===== src/rtl/uart_pkg.sv =====
// Shared UART definitions: frame FSM states and the oversampling ratio,
// used by both the transmit and receive paths.
package uart_pkg;

    typedef enum logic [1:0] {
        IDLE  = 2'd0,
        START = 2'd1,
        DATA  = 2'd2,
        STOP  = 2'd3
    } uart_state_e;

    localparam int OVERSAMPLE = 16;

    function automatic int max_int(input int a, input int b);
        return (a > b) ? a : b;
    endfunction

endpackage


===== src/rtl/uart_tx.sv =====
// 8N1-style UART transmitter: serialises one DBIT-wide word per request,
// LSB first, timed by an external 16x oversample strobe.
module uart_tx
    import uart_pkg::*;
#(
    parameter int DBIT    = 8,
    parameter int SB_TICK = 16
) (
    input  logic            clk,
    input  logic            rst_n,
    input  logic            s_tick,
    input  logic            tx_start,
    input  logic [DBIT-1:0] din,
    output logic            tx_busy,
    output logic            tx_done_tick,
    output logic            tx
);

    localparam int S_W = $clog2(max_int(OVERSAMPLE, SB_TICK) + 1);
    localparam int N_W = (DBIT > 1) ? $clog2(DBIT) : 1;

    localparam logic [S_W-1:0] S_BIT_LAST  = S_W'(OVERSAMPLE - 1);
    localparam logic [S_W-1:0] S_STOP_LAST = S_W'(SB_TICK - 1);
    localparam logic [S_W-1:0] S_ONE       = S_W'(1);
    localparam logic [N_W-1:0] N_LAST      = N_W'(DBIT - 1);
    localparam logic [N_W-1:0] N_ONE       = N_W'(1);

    uart_state_e     state_r, state_s;
    logic [S_W-1:0]  s_r, s_s;
    logic [N_W-1:0]  n_r, n_s;
    logic [DBIT-1:0] b_r, b_s;
    logic            tx_r, tx_s;
    logic            busy_r, busy_s;
    logic            done_r, done_s;

    // Frame sequencing: next state, counters, shift register and output levels.
    always_comb begin
        state_s = state_r;
        s_s     = s_r;
        n_s     = n_r;
        b_s     = b_r;
        done_s  = 1'b0;

        case (state_r)
            IDLE: begin
                if (tx_start) begin
                    state_s = START;
                    s_s     = {S_W{1'b0}};
                    b_s     = din;
                end else begin
                    state_s = IDLE;
                end
            end
            START: begin
                if (s_tick) begin
                    if (s_r == S_BIT_LAST) begin
                        state_s = DATA;
                        s_s     = {S_W{1'b0}};
                        n_s     = {N_W{1'b0}};
                    end else begin
                        s_s = s_r + S_ONE;
                    end
                end else begin
                    s_s = s_r;
                end
            end
            DATA: begin
                if (s_tick) begin
                    if (s_r == S_BIT_LAST) begin
                        s_s = {S_W{1'b0}};
                        b_s = b_r >> 1;
                        if (n_r == N_LAST) begin
                            state_s = STOP;
                        end else begin
                            n_s = n_r + N_ONE;
                        end
                    end else begin
                        s_s = s_r + S_ONE;
                    end
                end else begin
                    s_s = s_r;
                end
            end
            STOP: begin
                if (s_tick) begin
                    if (s_r == S_STOP_LAST) begin
                        state_s = IDLE;
                        done_s  = 1'b1;
                    end else begin
                        s_s = s_r + S_ONE;
                    end
                end else begin
                    s_s = s_r;
                end
            end
            default: begin
                state_s = IDLE;
            end
        endcase

        // Line level follows the state being entered so tx can come straight from a flop.
        case (state_s)
            IDLE:    tx_s = 1'b1;
            START:   tx_s = 1'b0;
            DATA:    tx_s = b_s[0];
            STOP:    tx_s = 1'b1;
            default: tx_s = 1'b1;
        endcase

        busy_s = (state_s != IDLE);
    end

    // State and output registers; reset returns the line to idle high at once.
    always_ff @(posedge clk or negedge rst_n) begin
        if (!rst_n) begin
            state_r <= IDLE;
            s_r     <= {S_W{1'b0}};
            n_r     <= {N_W{1'b0}};
            b_r     <= {DBIT{1'b0}};
            tx_r    <= 1'b1;
            busy_r  <= 1'b0;
            done_r  <= 1'b0;
        end else begin
            state_r <= state_s;
            s_r     <= s_s;
            n_r     <= n_s;
            b_r     <= b_s;
            tx_r    <= tx_s;
            busy_r  <= busy_s;
            done_r  <= done_s;
        end
    end

    assign tx           = tx_r;
    assign tx_busy      = busy_r;
    assign tx_done_tick = done_r;

endmodule


===== config.mk =====
export PLATFORM = asap7
export DESIGN_NAME = uart_tx
export DESIGN_NICKNAME = d
export VERILOG_FILES = /design/src/rtl/uart_pkg.sv /design/src/rtl/uart_tx.sv
export SDC_FILE = /design/constraint.sdc
export NUM_CORES = 1
export LEC_CHECK = 0
export BUFFER_PORTS_ARGS = -buffer_cell BUFx3_ASAP7_75t_R
export CAP_MARGIN = 20
export CORE_UTILIZATION = 51
export CORNER = WC
export CTS_CLUSTER_DIAMETER = 20
export DETAILED_ROUTE_END_ITERATION = 6
export PLACE_DENSITY = 0.77
export SLEW_MARGIN = 20
export SYNTH_ARGS = -nofsm -noshare
export SYNTH_HDL_FRONTEND = slang
export SYNTH_SLANG_ARGS = --single-unit

===== constraint.sdc =====
# times in ps, capacitances in fF
create_clock -name clk -period 420 [get_ports clk]
set_input_delay 84 -clock clk [delete_from_list [all_inputs] [get_ports clk]]
set_output_delay 84 -clock clk [all_outputs]
set_load 5 [all_outputs]

## Word-level counts from Yosys, hierarchy flattened

Cells that the tools add are included.

| word-level totals | value |
|---|---|
| register bits | 21 |
| bits of input ports | 12 |
| output and inout bits | 3 |
| word-level logic and storage cells | 66 |

| cells by class | value |
|---|---|
| add/subtract/negate cells | 2 |
| equal/unequal tests | 17 |
| mux-type cells | 29 |
| reductions and logical operators | 10 |

Operators with widths:

| operator | number |
|---|---|
| 2-to-1 mux 5 bit | 5 |
| 2-to-1 mux 8 bit | 3 |
| inequality test 2 bit, second input constant | 8 |
| one-hot mux 8 bit (2 select lines) | 1 |
| 2-to-1 mux 3 bit | 5 |
| one-hot mux 5 bit (3 select lines) | 1 |
| 2-to-1 mux 2 bit | 7 |
| equality test 2 bit, second input constant | 4 |
| one-hot mux 2 bit (4 select lines) | 1 |
| AND reduction 4 bit | 2 |
| one-hot mux 3 bit (2 select lines) | 1 |
| AND reduction 6 bit | 1 |
| nonzero test 2 bit | 3 |
| adder 5 x 1 -> 5 bit, second input constant | 1 |
| equality test 5 x 4 -> 1 bit, second input constant | 1 |
| equality test 2 x 1 -> 1 bit, second input constant | 2 |
| zero test 2 bit | 2 |
| 2-to-1 mux 1 bit | 4 |
| OR reduction 2 bit | 2 |
| adder 3 x 1 -> 3 bit, second input constant | 1 |
| equality test 3 bit, second input constant | 1 |
| one-hot mux 1 bit (3 select lines) | 1 |
| inequality test 2 x 1 -> 1 bit, second input constant | 1 |

## Depth between registers and ports, before layout

Gate-level depths: netlist of the first run.

| depth | value |
|---|---|
| depth in word-level cells | 8 |
| mapped depth | 7 |
| gate-level depth less buffers | 5 |

## Least setup slack after synthesis of the first run

No wires, ideal clock.

| path | value |
|---|---|
| path type | register to register |
| start | register s_r[0] |
| end | register n_r[2] |
| library setup time | 42.1 ps |
| arrival | 390.1 ps |
| required time | 377.9 ps |
| path slack | -12.1 ps |
| cell stages (with the launch flop) | 7 |
| path buffers | 1 |
| period minus slack after synthesis | 432.1 ps |
| cell sequence | DFFASRHQNx1 OR4x1 BUFx6f AOI211x1 NAND2x2 OR3x1 AOI22x1 |

| on the way | value |
|---|---|
| cells in the longest elaborated chain, start to end | 3 |
| elaborated cells between the ends (all ways) | 4 |
| classes of those cells | 3 x eq/ne; 1 x reduce/logical |

Ends and longest elaborated chain:

| element | RTL line | text |
|---|---|---|
| from (decl) | uart_tx.sv:29 | `logic [S_W-1:0] s_r, s_s;` |
| from (signal assigned) | uart_tx.sv:117 | `s_r <= {S_W{1'b0}};` |
| from (signal assigned) | uart_tx.sv:125 | `s_r <= s_s;` |
| equality test 5 x 4 -> 1 bit * | uart_tx.sv:56, uart_tx.sv:69 |  |
| inequality test 2 bit (no line) | n/a |  |
| AND reduction 6 bit (no line) * | n/a |  |
| to (signal assigned) | uart_tx.sv:118 | `n_r <= {N_W{1'b0}};` |
| to (signal assigned) | uart_tx.sv:126 | `n_r <= n_s;` |
| to (decl) | uart_tx.sv:30 | `logic [N_W-1:0] n_r, n_s;` |

Every way passes the cells marked *; elsewhere a longest branch is shown, timed or not.
A chain may end at the register's enable or synchronous reset.

## Worst setup path after layout of the first run

| path | value |
|---|---|
| start | register s_r[3] |
| end | register s_r[2] |

| on the way | value |
|---|---|
| cells in the longest elaborated chain, start to end | 4 |
| elaborated cells between the ends (all ways) | 6 |
| classes of those cells | 2 x eq/ne; 3 x mux; 1 x reduce/logical |

Ends and longest elaborated chain:

| element | RTL line | text |
|---|---|---|
| equality test 5 x 4 -> 1 bit * | uart_tx.sv:56, uart_tx.sv:69, uart_tx.sv:86 |  |
| 2-to-1 mux 5 bit | uart_tx.sv:56, uart_tx.sv:69 |  |
| 2-to-1 mux 5 bit | uart_tx.sv:68 | `if (s_tick) begin` |
| one-hot mux 5 bit (3 select lines) | uart_tx.sv:44 | `case (state_r)` |

Every way passes the cells marked *; elsewhere a longest branch is shown, timed or not. The select of a mux whose other input is x is not followed.

==> impl_metrics.yaml, run 1 <==
synthesis:
  ys_types: 31
  avgSynthCellArea_um2: 0.1445
  synth_xor_area_frac: 0.01934
  synth_fa_ha_area_frac: 0
  synth_warnings: 1
  synth_simple_gate_area_frac: 0.2061
  yosysSeqAreaShare: 0.4592
  netlist_area_um2: 17.34
  synth_compound_area_frac: 0.2338
  syn_inst: 120
  synth_comb_area_leader: "compound AO/OA/AOI/OAI gates"
  synth_seq_cells: 21
worst_setup_path:
  arrival_ps: 454
  cp_max_fo: 7
  startpoint: "s_r[3]$_DFFE_PN0P_"
  slowest_delay_ps: 109
  r2r_slack_ps: 9
  r2r-start: "s_r[3]$_DFFE_PN0P_"
  cp-end-kind: "flip-flop"
  critical_path_class: "reg2reg"
  path_cells: "OR4x1, OR3x1, OA211x2, XNOR2x1, AOI211x1"
  endpoint: "s_r[2]$_DFFE_PN0P_"
  cp-start-kind: "flip-flop"
  rr_endpoint: "s_r[2]$_DFFE_PN0P_"
  crit_required_ps: 463
  worst-r2r-cell-count: 5
  cp_slowest_cell: "DFFASRHQNx1"
routing:
  wl_per_cell_um: 1.453
  ant_nets: 0
  vias_per_cell: 5.951
  dr.pass1.iters: 2
  first_iter_violations: 42
  drcViolationCount: 0
  wl_um: 295
  vias: 1208
grt:
  grt_pass1_wl_um: 505
  grt_max_degree: 22
  first_global_vias: 1161
  m2_usage: 0.1347
  busiest_layer: "M3"
  grt-ovfl-total: 0
  m3_usage: 0.1410
  m4_usage: 0.01597
  grt_usage: 0.06362
placement:
  placed_area_um2: 20.70
  dpl.hpwl_um: 233.2
  post-place-cells: 197
  io_buffers: 14
  gp_congestion: 0.4791
cells_and_area:
  finish.instance_area_um2: 21.29
  drive_above_1_share: 0.3230
  instances_no_fill: 203
  final_cell_mix: "21 x DFFASRHQNx1, 21 x TIEHIx1, 16 x INVx1"
  areaGrowthSynthToFinish_pct: 22.79
  final_util: 0.6498
  fin_nets: 174
  num_antenna_cells: 0
cts:
  cts_tree: "built"
  cts.sinks: 21
  clk_pin_slew_ps: 56
  ctsHoldBuffers: 0
  cts_buffer_depth: 2
  cts_buffers: 3
  h-tree-depth: 1
  cts-root-buf: "BUFx2"
  clkLatencyLatePin_ps: 70
power:
  cellLeakagePower_nw: 204.1
  vdd_ir_drop_max_uv: 5710
  power_density_mw_per_mm2: 9182
timing:
  fmax_ghz: 2.435
  fin_skew_ps: 6.552
  max_slew_margin: 0.6741
  hold_viol: 0
  fin_crit_sh: 0.9776
  setup_tns_ps: 0
  rsz0062_at_grt: "no"
  tightest_slew_ps: 104.3
  worst_hold_slack_ps: 10.31
  min_period_ps: 410.6
  drv_slew: 0
  setup_violations: 0
floorplanning:
  core_um2: 32.76
  row_count: 21
  initial_utilization: 0.5292
  die_area_um2: 61.31
  die_w_um: 7.830
  die_height_um: 7.830
  pin_count: 15
run_status:
  status: "complete, no violations"
flow_run:
  cap_viol_max_count: 0
min_path:
  min_path_type: "in2async"
## synth_stat cells (all sizes together)
cell / number / share of area
AND2: 2 / 0.010
AND3: 1 / 0.0050
AND4: 3 / 0.019
AO21: 2 / 0.010
AO22: 1 / 0.0076
AO221: 2 / 0.017
AOI21: 9 / 0.061
AOI211: 2 / 0.020
AOI22: 1 / 0.0084
BUF: 7 / 0.035
DFFASRHQN: 21 / 0.46
INV: 17 / 0.044
NAND2: 14 / 0.074
NOR2: 5 / 0.025
NOR3: 1 / 0.0093
OA21: 7 / 0.041
OA211: 7 / 0.047
OA22: 1 / 0.0084
OAI21: 2 / 0.013
OR2: 3 / 0.015
OR3: 6 / 0.030
OR4: 2 / 0.012
OR5: 1 / 0.0067
TIEHI: 1 / 0.0025
XNOR2: 2 / 0.019
## report_power, final
part | total [mW] | internal, mW | switching, mW | leakage (nW)
clock network | 0.0276 | 0.0136 | 0.0140 | 7.07
registers | 0.0840 | 0.0705 | 0.0134 | 56.0
logic | 0.0839 | 0.0389 | 0.0449 | 141
## worst max-delay path: cells and delay by family (launching register included)
kind	cells	cell delay, ps
simple gates	2	151
flops	1	109
compound gates	2	89
xor+xnor	1	35
## area by class of cell
class,count,area [um2]
Clock buffer,4,0.4228
Fill cell,169,11.47
Inverter,17,0.7582
Multi-Input combinational cell,74,7.961
Sequential cell,21,7.961
Tap cell,42,1.225
Tie cell,21,0.9185
Timing Repair Buffer,24,2.041
## cells by family (layout without fill, tap and decap cells)
group,count (synthesis),count (layout)
simple gates,38,38
xor+xnor,2,2
flops,21,21
compound gates,34,34
buf+inv,24,45
other cells,1,21
## state kept, by name, summed over array words and instances, names as in the netlist
signal and cells:
n_r 3, b_r 8, s_r 5, state_r 2, tx_busy 1, tx_done_tick 1
tx 1
## routing by layer
metal,up-vias,routed length (um)
M4,12,15
M5,0,10
M6,0,0
M7,-,0
M2,694,110
M1,464,-
M3,38,159
## per-stage QoR
step | setup WS (ps) | power [mW]
3_5_place_dp | -0.2672 | 0.1670
6_report | 9.405 | 0.1955
5_1_grt | 0.7186 | 0.2019
2_1_floorplan | -2.848 | 0.1535
4_1_cts | 4.303 | 0.1950
3_3_place_gp | 11.55 | 0.1641
## how the worst min path moves through the flow
stage / slack [ps] / cells past startpoint / start / to
after floorplan: 41 / 0 / rst_n / tx$_DFF_PN1_
after global placement: 81 / 1 / b_r[5]$_DFFE_PN0P_ / b_r[5]$_DFFE_PN0P_
after detailed placement: 83 / 1 / b_r[3]$_DFFE_PN0P_ / b_r[3]$_DFFE_PN0P_
after CTS: 9 / 1 / rst_n / s_r[2]$_DFFE_PN0P_
after global routing: 10 / 1 / rst_n / s_r[2]$_DFFE_PN0P_
final: 10 / 1 / rst_n / s_r[0]$_DFFE_PN0P_
## repair_timing
| action | in CTS | in global routing |
|---|---|---|
| gates resized for setup | 0 | 1 |
| setup buffers | 1 | 1 |
| pin swaps | 0 | 1 |
| setup endpoints to repair | 2 | 2 |
No activity file was read; power rests on OpenSTA's default activity.
==> run 2, diff against run 1 <==
Settings changed: ABC_AREA set to 1, CELL_PAD_IN_SITES_DETAIL_PLACEMENT set to 1, CELL_PAD_IN_SITES_GLOBAL_PLACEMENT set to 2, CORE_UTILIZATION 51 to 35, PLACE_DENSITY 0.77 to 0.78.
==> run 2 against run 1 <==
Power grew 22%; sequential cell count is the same; worst hold slack worse by 0.90 ps; combinational power grew 45%; via count grew 8.2%; final area up 11%; synthesized cell count rose by 20%; largest power group is now combinational cells.
==> impl_metrics.yaml, run 2 <==
placement:
  gp_congestion: 0.5712
  placed_area_um2: 23.40
  io_buffers: 14
  dpl.hpwl_um: 293
  post-place-cells: 238
cells_and_area:
  num_antenna_cells: 0
  finish.instance_area_um2: 23.69
  final_common_cell: "INVx1"
  largest_reg_flops: 8
  final_util: 0.4393
  largestRegisters: "b_r: 8 flops, s_r: 5 flops, n_r: 3 flops"
  top_register: "b_r"
  areaGrowthSynthToFinish_pct: 22.73
  instances_no_fill: 242
  fin_nets: 201
  drive_above_1_share: 0.2394
  fill_cells: 362
  final_cell_mix: "26 x INVx1, 23 x NAND2x1, 21 x DFFASRHQNx1, 21 x TIEHIx1, 15 x NOR2x1"
synthesis:
  syn_inst: 144
  ys.flop_type: "DFFASRHQNx1"
  async_flop_share: 1.000
  avgSynthCellArea_um2: 0.1341
  synthTopCellsByCount: "26 x INVx1, 23 x NAND2x1, 21 x DFFASRHQNx1"
  synth_top_area_frac: 0.4124
  synth_compound_area_frac: 0.2047
  netlist_area_um2: 19.30
  synth_seq_cells: 21
  synth.area.top_cells: "DFFASRHQNx1 41%, NAND2x1 10%, NOR2x1 6.8%, INVx1 5.9%, AOI22x1 5.3%"
  yosys.area.top_type: "DFFASRHQNx1"
  synth_warnings: 1
  synth_fa_ha_area_frac: 0.006798
  synth_comb_area_leader: "simple AND/OR/NAND/NOR gates"
  yosysSeqAreaShare: 0.4124
  ys_types: 29
  synth_xor_area_frac: 0.008308
  synth_simple_gate_area_frac: 0.2795
  yosysMostFrequentCell: "INVx1"
worst_setup_path:
  cp-end-kind: "flip-flop"
  crit_family: "simple AND/OR/NAND/NOR gates"
  crit_cells: 8
  slowest_delay_ps: 119
  startpoint: "s_r[1]$_DFFE_PN0P_"
  cp_max_fo: 5
  r2r-start: "s_r[1]$_DFFE_PN0P_"
  path_cells: "NOR2x2, NAND3x2, NOR2x2, NOR2x1, INVx1, AOI21x1, NAND2x1, NAND2x1"
  r2r_slack_ps: 25
  arrival_ps: 441
  cp_slowest_cell: "DFFASRHQNx1"
  endpoint: "tx$_DFF_PN1_"
  cp-start-kind: "flip-flop"
  critical_path_class: "reg2reg"
  rr_endpoint: "tx$_DFF_PN1_"
  worst-r2r-cell-count: 8
  critical_path_buf_inv_count: 1
  crit_required_ps: 466
timing:
  hold_viol: 0
  drv_slew: 0
  rsz0062_at_grt: "no"
  fmax_ghz: 2.529
  min_period_ps: 395.4
  setup_tns_ps: 0
  tightest_slew_ps: 119.8
  fin_skew_ps: 6.271
  max_slew_margin: 0.6255
  fin_crit_sh: 0.9413
  setup_violations: 0
floorplanning:
  pin_count: 15
  row_count: 27
  die_height_um: 9.426
  die_w_um: 9.426
  die_area_um2: 88.85
  core_um2: 53.93
  initial_utilization: 0.3579
routing:
  wl_per_cell_um: 1.488
  vias: 1307
  drcViolationCount: 0
  dr.pass1.iters: 3
  first_iter_violations: 29
  vias_per_cell: 5.401
  wl_um: 360
  ant_nets: 0
cts:
  h-tree-depth: 1
  clkLatencyLatePin_ps: 70
  cts-root-buf: "BUFx2"
  cts.sinks: 21
  cts-resized-gates: 0
  cts_buffers: 3
  cts_buffer_depth: 2
  cts_setup_buffers: 0
  cts_tree: "built"
  clk_pin_slew_ps: 56
  ctsHoldBuffers: 0
power:
  p_clk_frac: 0.090
  intPower_mw: 0.1332
  power_density_mw_per_mm2: 10070
  p_sw_mw: 0.1053
  cellLeakagePower_nw: 215.3
  p_comb_frac: 0.509
  vdd_ir_drop_max_uv: 1647
  seq_power_share: 0.400
  sw_frac_of_total: 0.4411
run_status:
  status: "complete, no violations"
grt:
  busiest_layer: "M2"
  grt_pass1_wl_um: 621
  grt_max_degree: 22
  grt-ovfl-total: 0
  m4_usage: 0.01025
  first_global_vias: 1367
  m3_usage: 0.1141
  m2_usage: 0.1251
  grt_usage: 0.05547
flow_run:
  cap_viol_max_count: 0
min_path:
  min_path_type: "in2async"
run 2: metal layers:
metal,part of all wire,wire (um),vias up
M1,-,-,516
M5,0.028,10,0
M7,0,0,-
M6,0,0,0
M2,0.42,150,738
M3,0.52,186,41
M4,0.036,13,12
run 2: kinds of logic (layout without fill, tap and decap cells):
group                    count (synthesis)  after routing
AO/OA/AOI/OAI                           33             33
XOR/XNOR                                 1              1
adder cells (fa/ha/maj)                  1              1
buffers and inverters                   32             56
flip-flops                              21             21
other                                    1             21
AND/OR/NAND/NOR                         55             55
run 2: how the worst min path moves through the flow:
stage                       startpoint            endpoint  slack, ps  cells past startpoint
floorplan                        rst_n        tx$_DFF_PN1_         41                      0
global placement    n_r[0]$_DFFE_PN0P_  n_r[0]$_DFFE_PN0P_         92                      1
detailed placement  n_r[0]$_DFFE_PN0P_  n_r[0]$_DFFE_PN0P_         93                      1
CTS                              rst_n  b_r[2]$_DFFE_PN0P_          9                      1
global route                     rst_n  b_r[2]$_DFFE_PN0P_          8                      1
finish                           rst_n  b_r[2]$_DFFE_PN0P_          9                      1
run 2: worst register-to-register path, stage delays in order, from the launching register on:
cell and delay [ps]:
DFFASRHQNx1 119, NOR2x2 43, NAND3x2 46, NOR2x2 41
NOR2x1 38, INVx1 29, AOI21x1 22, NAND2x1 17
NAND2x1 16
run 2: power by group through the flow:
stage | clock network, mW | logic (mW) | registers [mW]
2_1_floorplan | 0 | 0.101 | 0.0959
3_3_place_gp | 0 | 0.119 | 0.0966
3_5_place_dp | 0 | 0.122 | 0.0973
4_1_cts | 0.0222 | 0.123 | 0.0958
5_1_grt | 0.0235 | 0.129 | 0.0973
6_report | 0.0216 | 0.122 | 0.0955
run 2: through the flow:
step                      setup slack, ps  total power [mW]  hold WS [ps]
after detailed placement            27.62            0.2196         93.32
after global routing                1.776            0.2497         7.699
after CTS                           20.68            0.2407         8.958
after global placement              36.75            0.2160         91.51
final                               24.64            0.2386         9.411
after floorplan                     14.68            0.1974         41.16
run 2: layout make-up:
type | count | area, um2 | area share
clock buffer | 4 | 0.2916 | 0.01231
inverter | 29 | 1.356 | 0.05723
multi-input combinational | 90 | 9.637 | 0.4068
sequential | 21 | 7.961 | 0.3360
tap | 54 | 1.575 | 0.06646
tie | 21 | 0.9185 | 0.03877
timing repair buffer | 23 | 1.954 | 0.08246
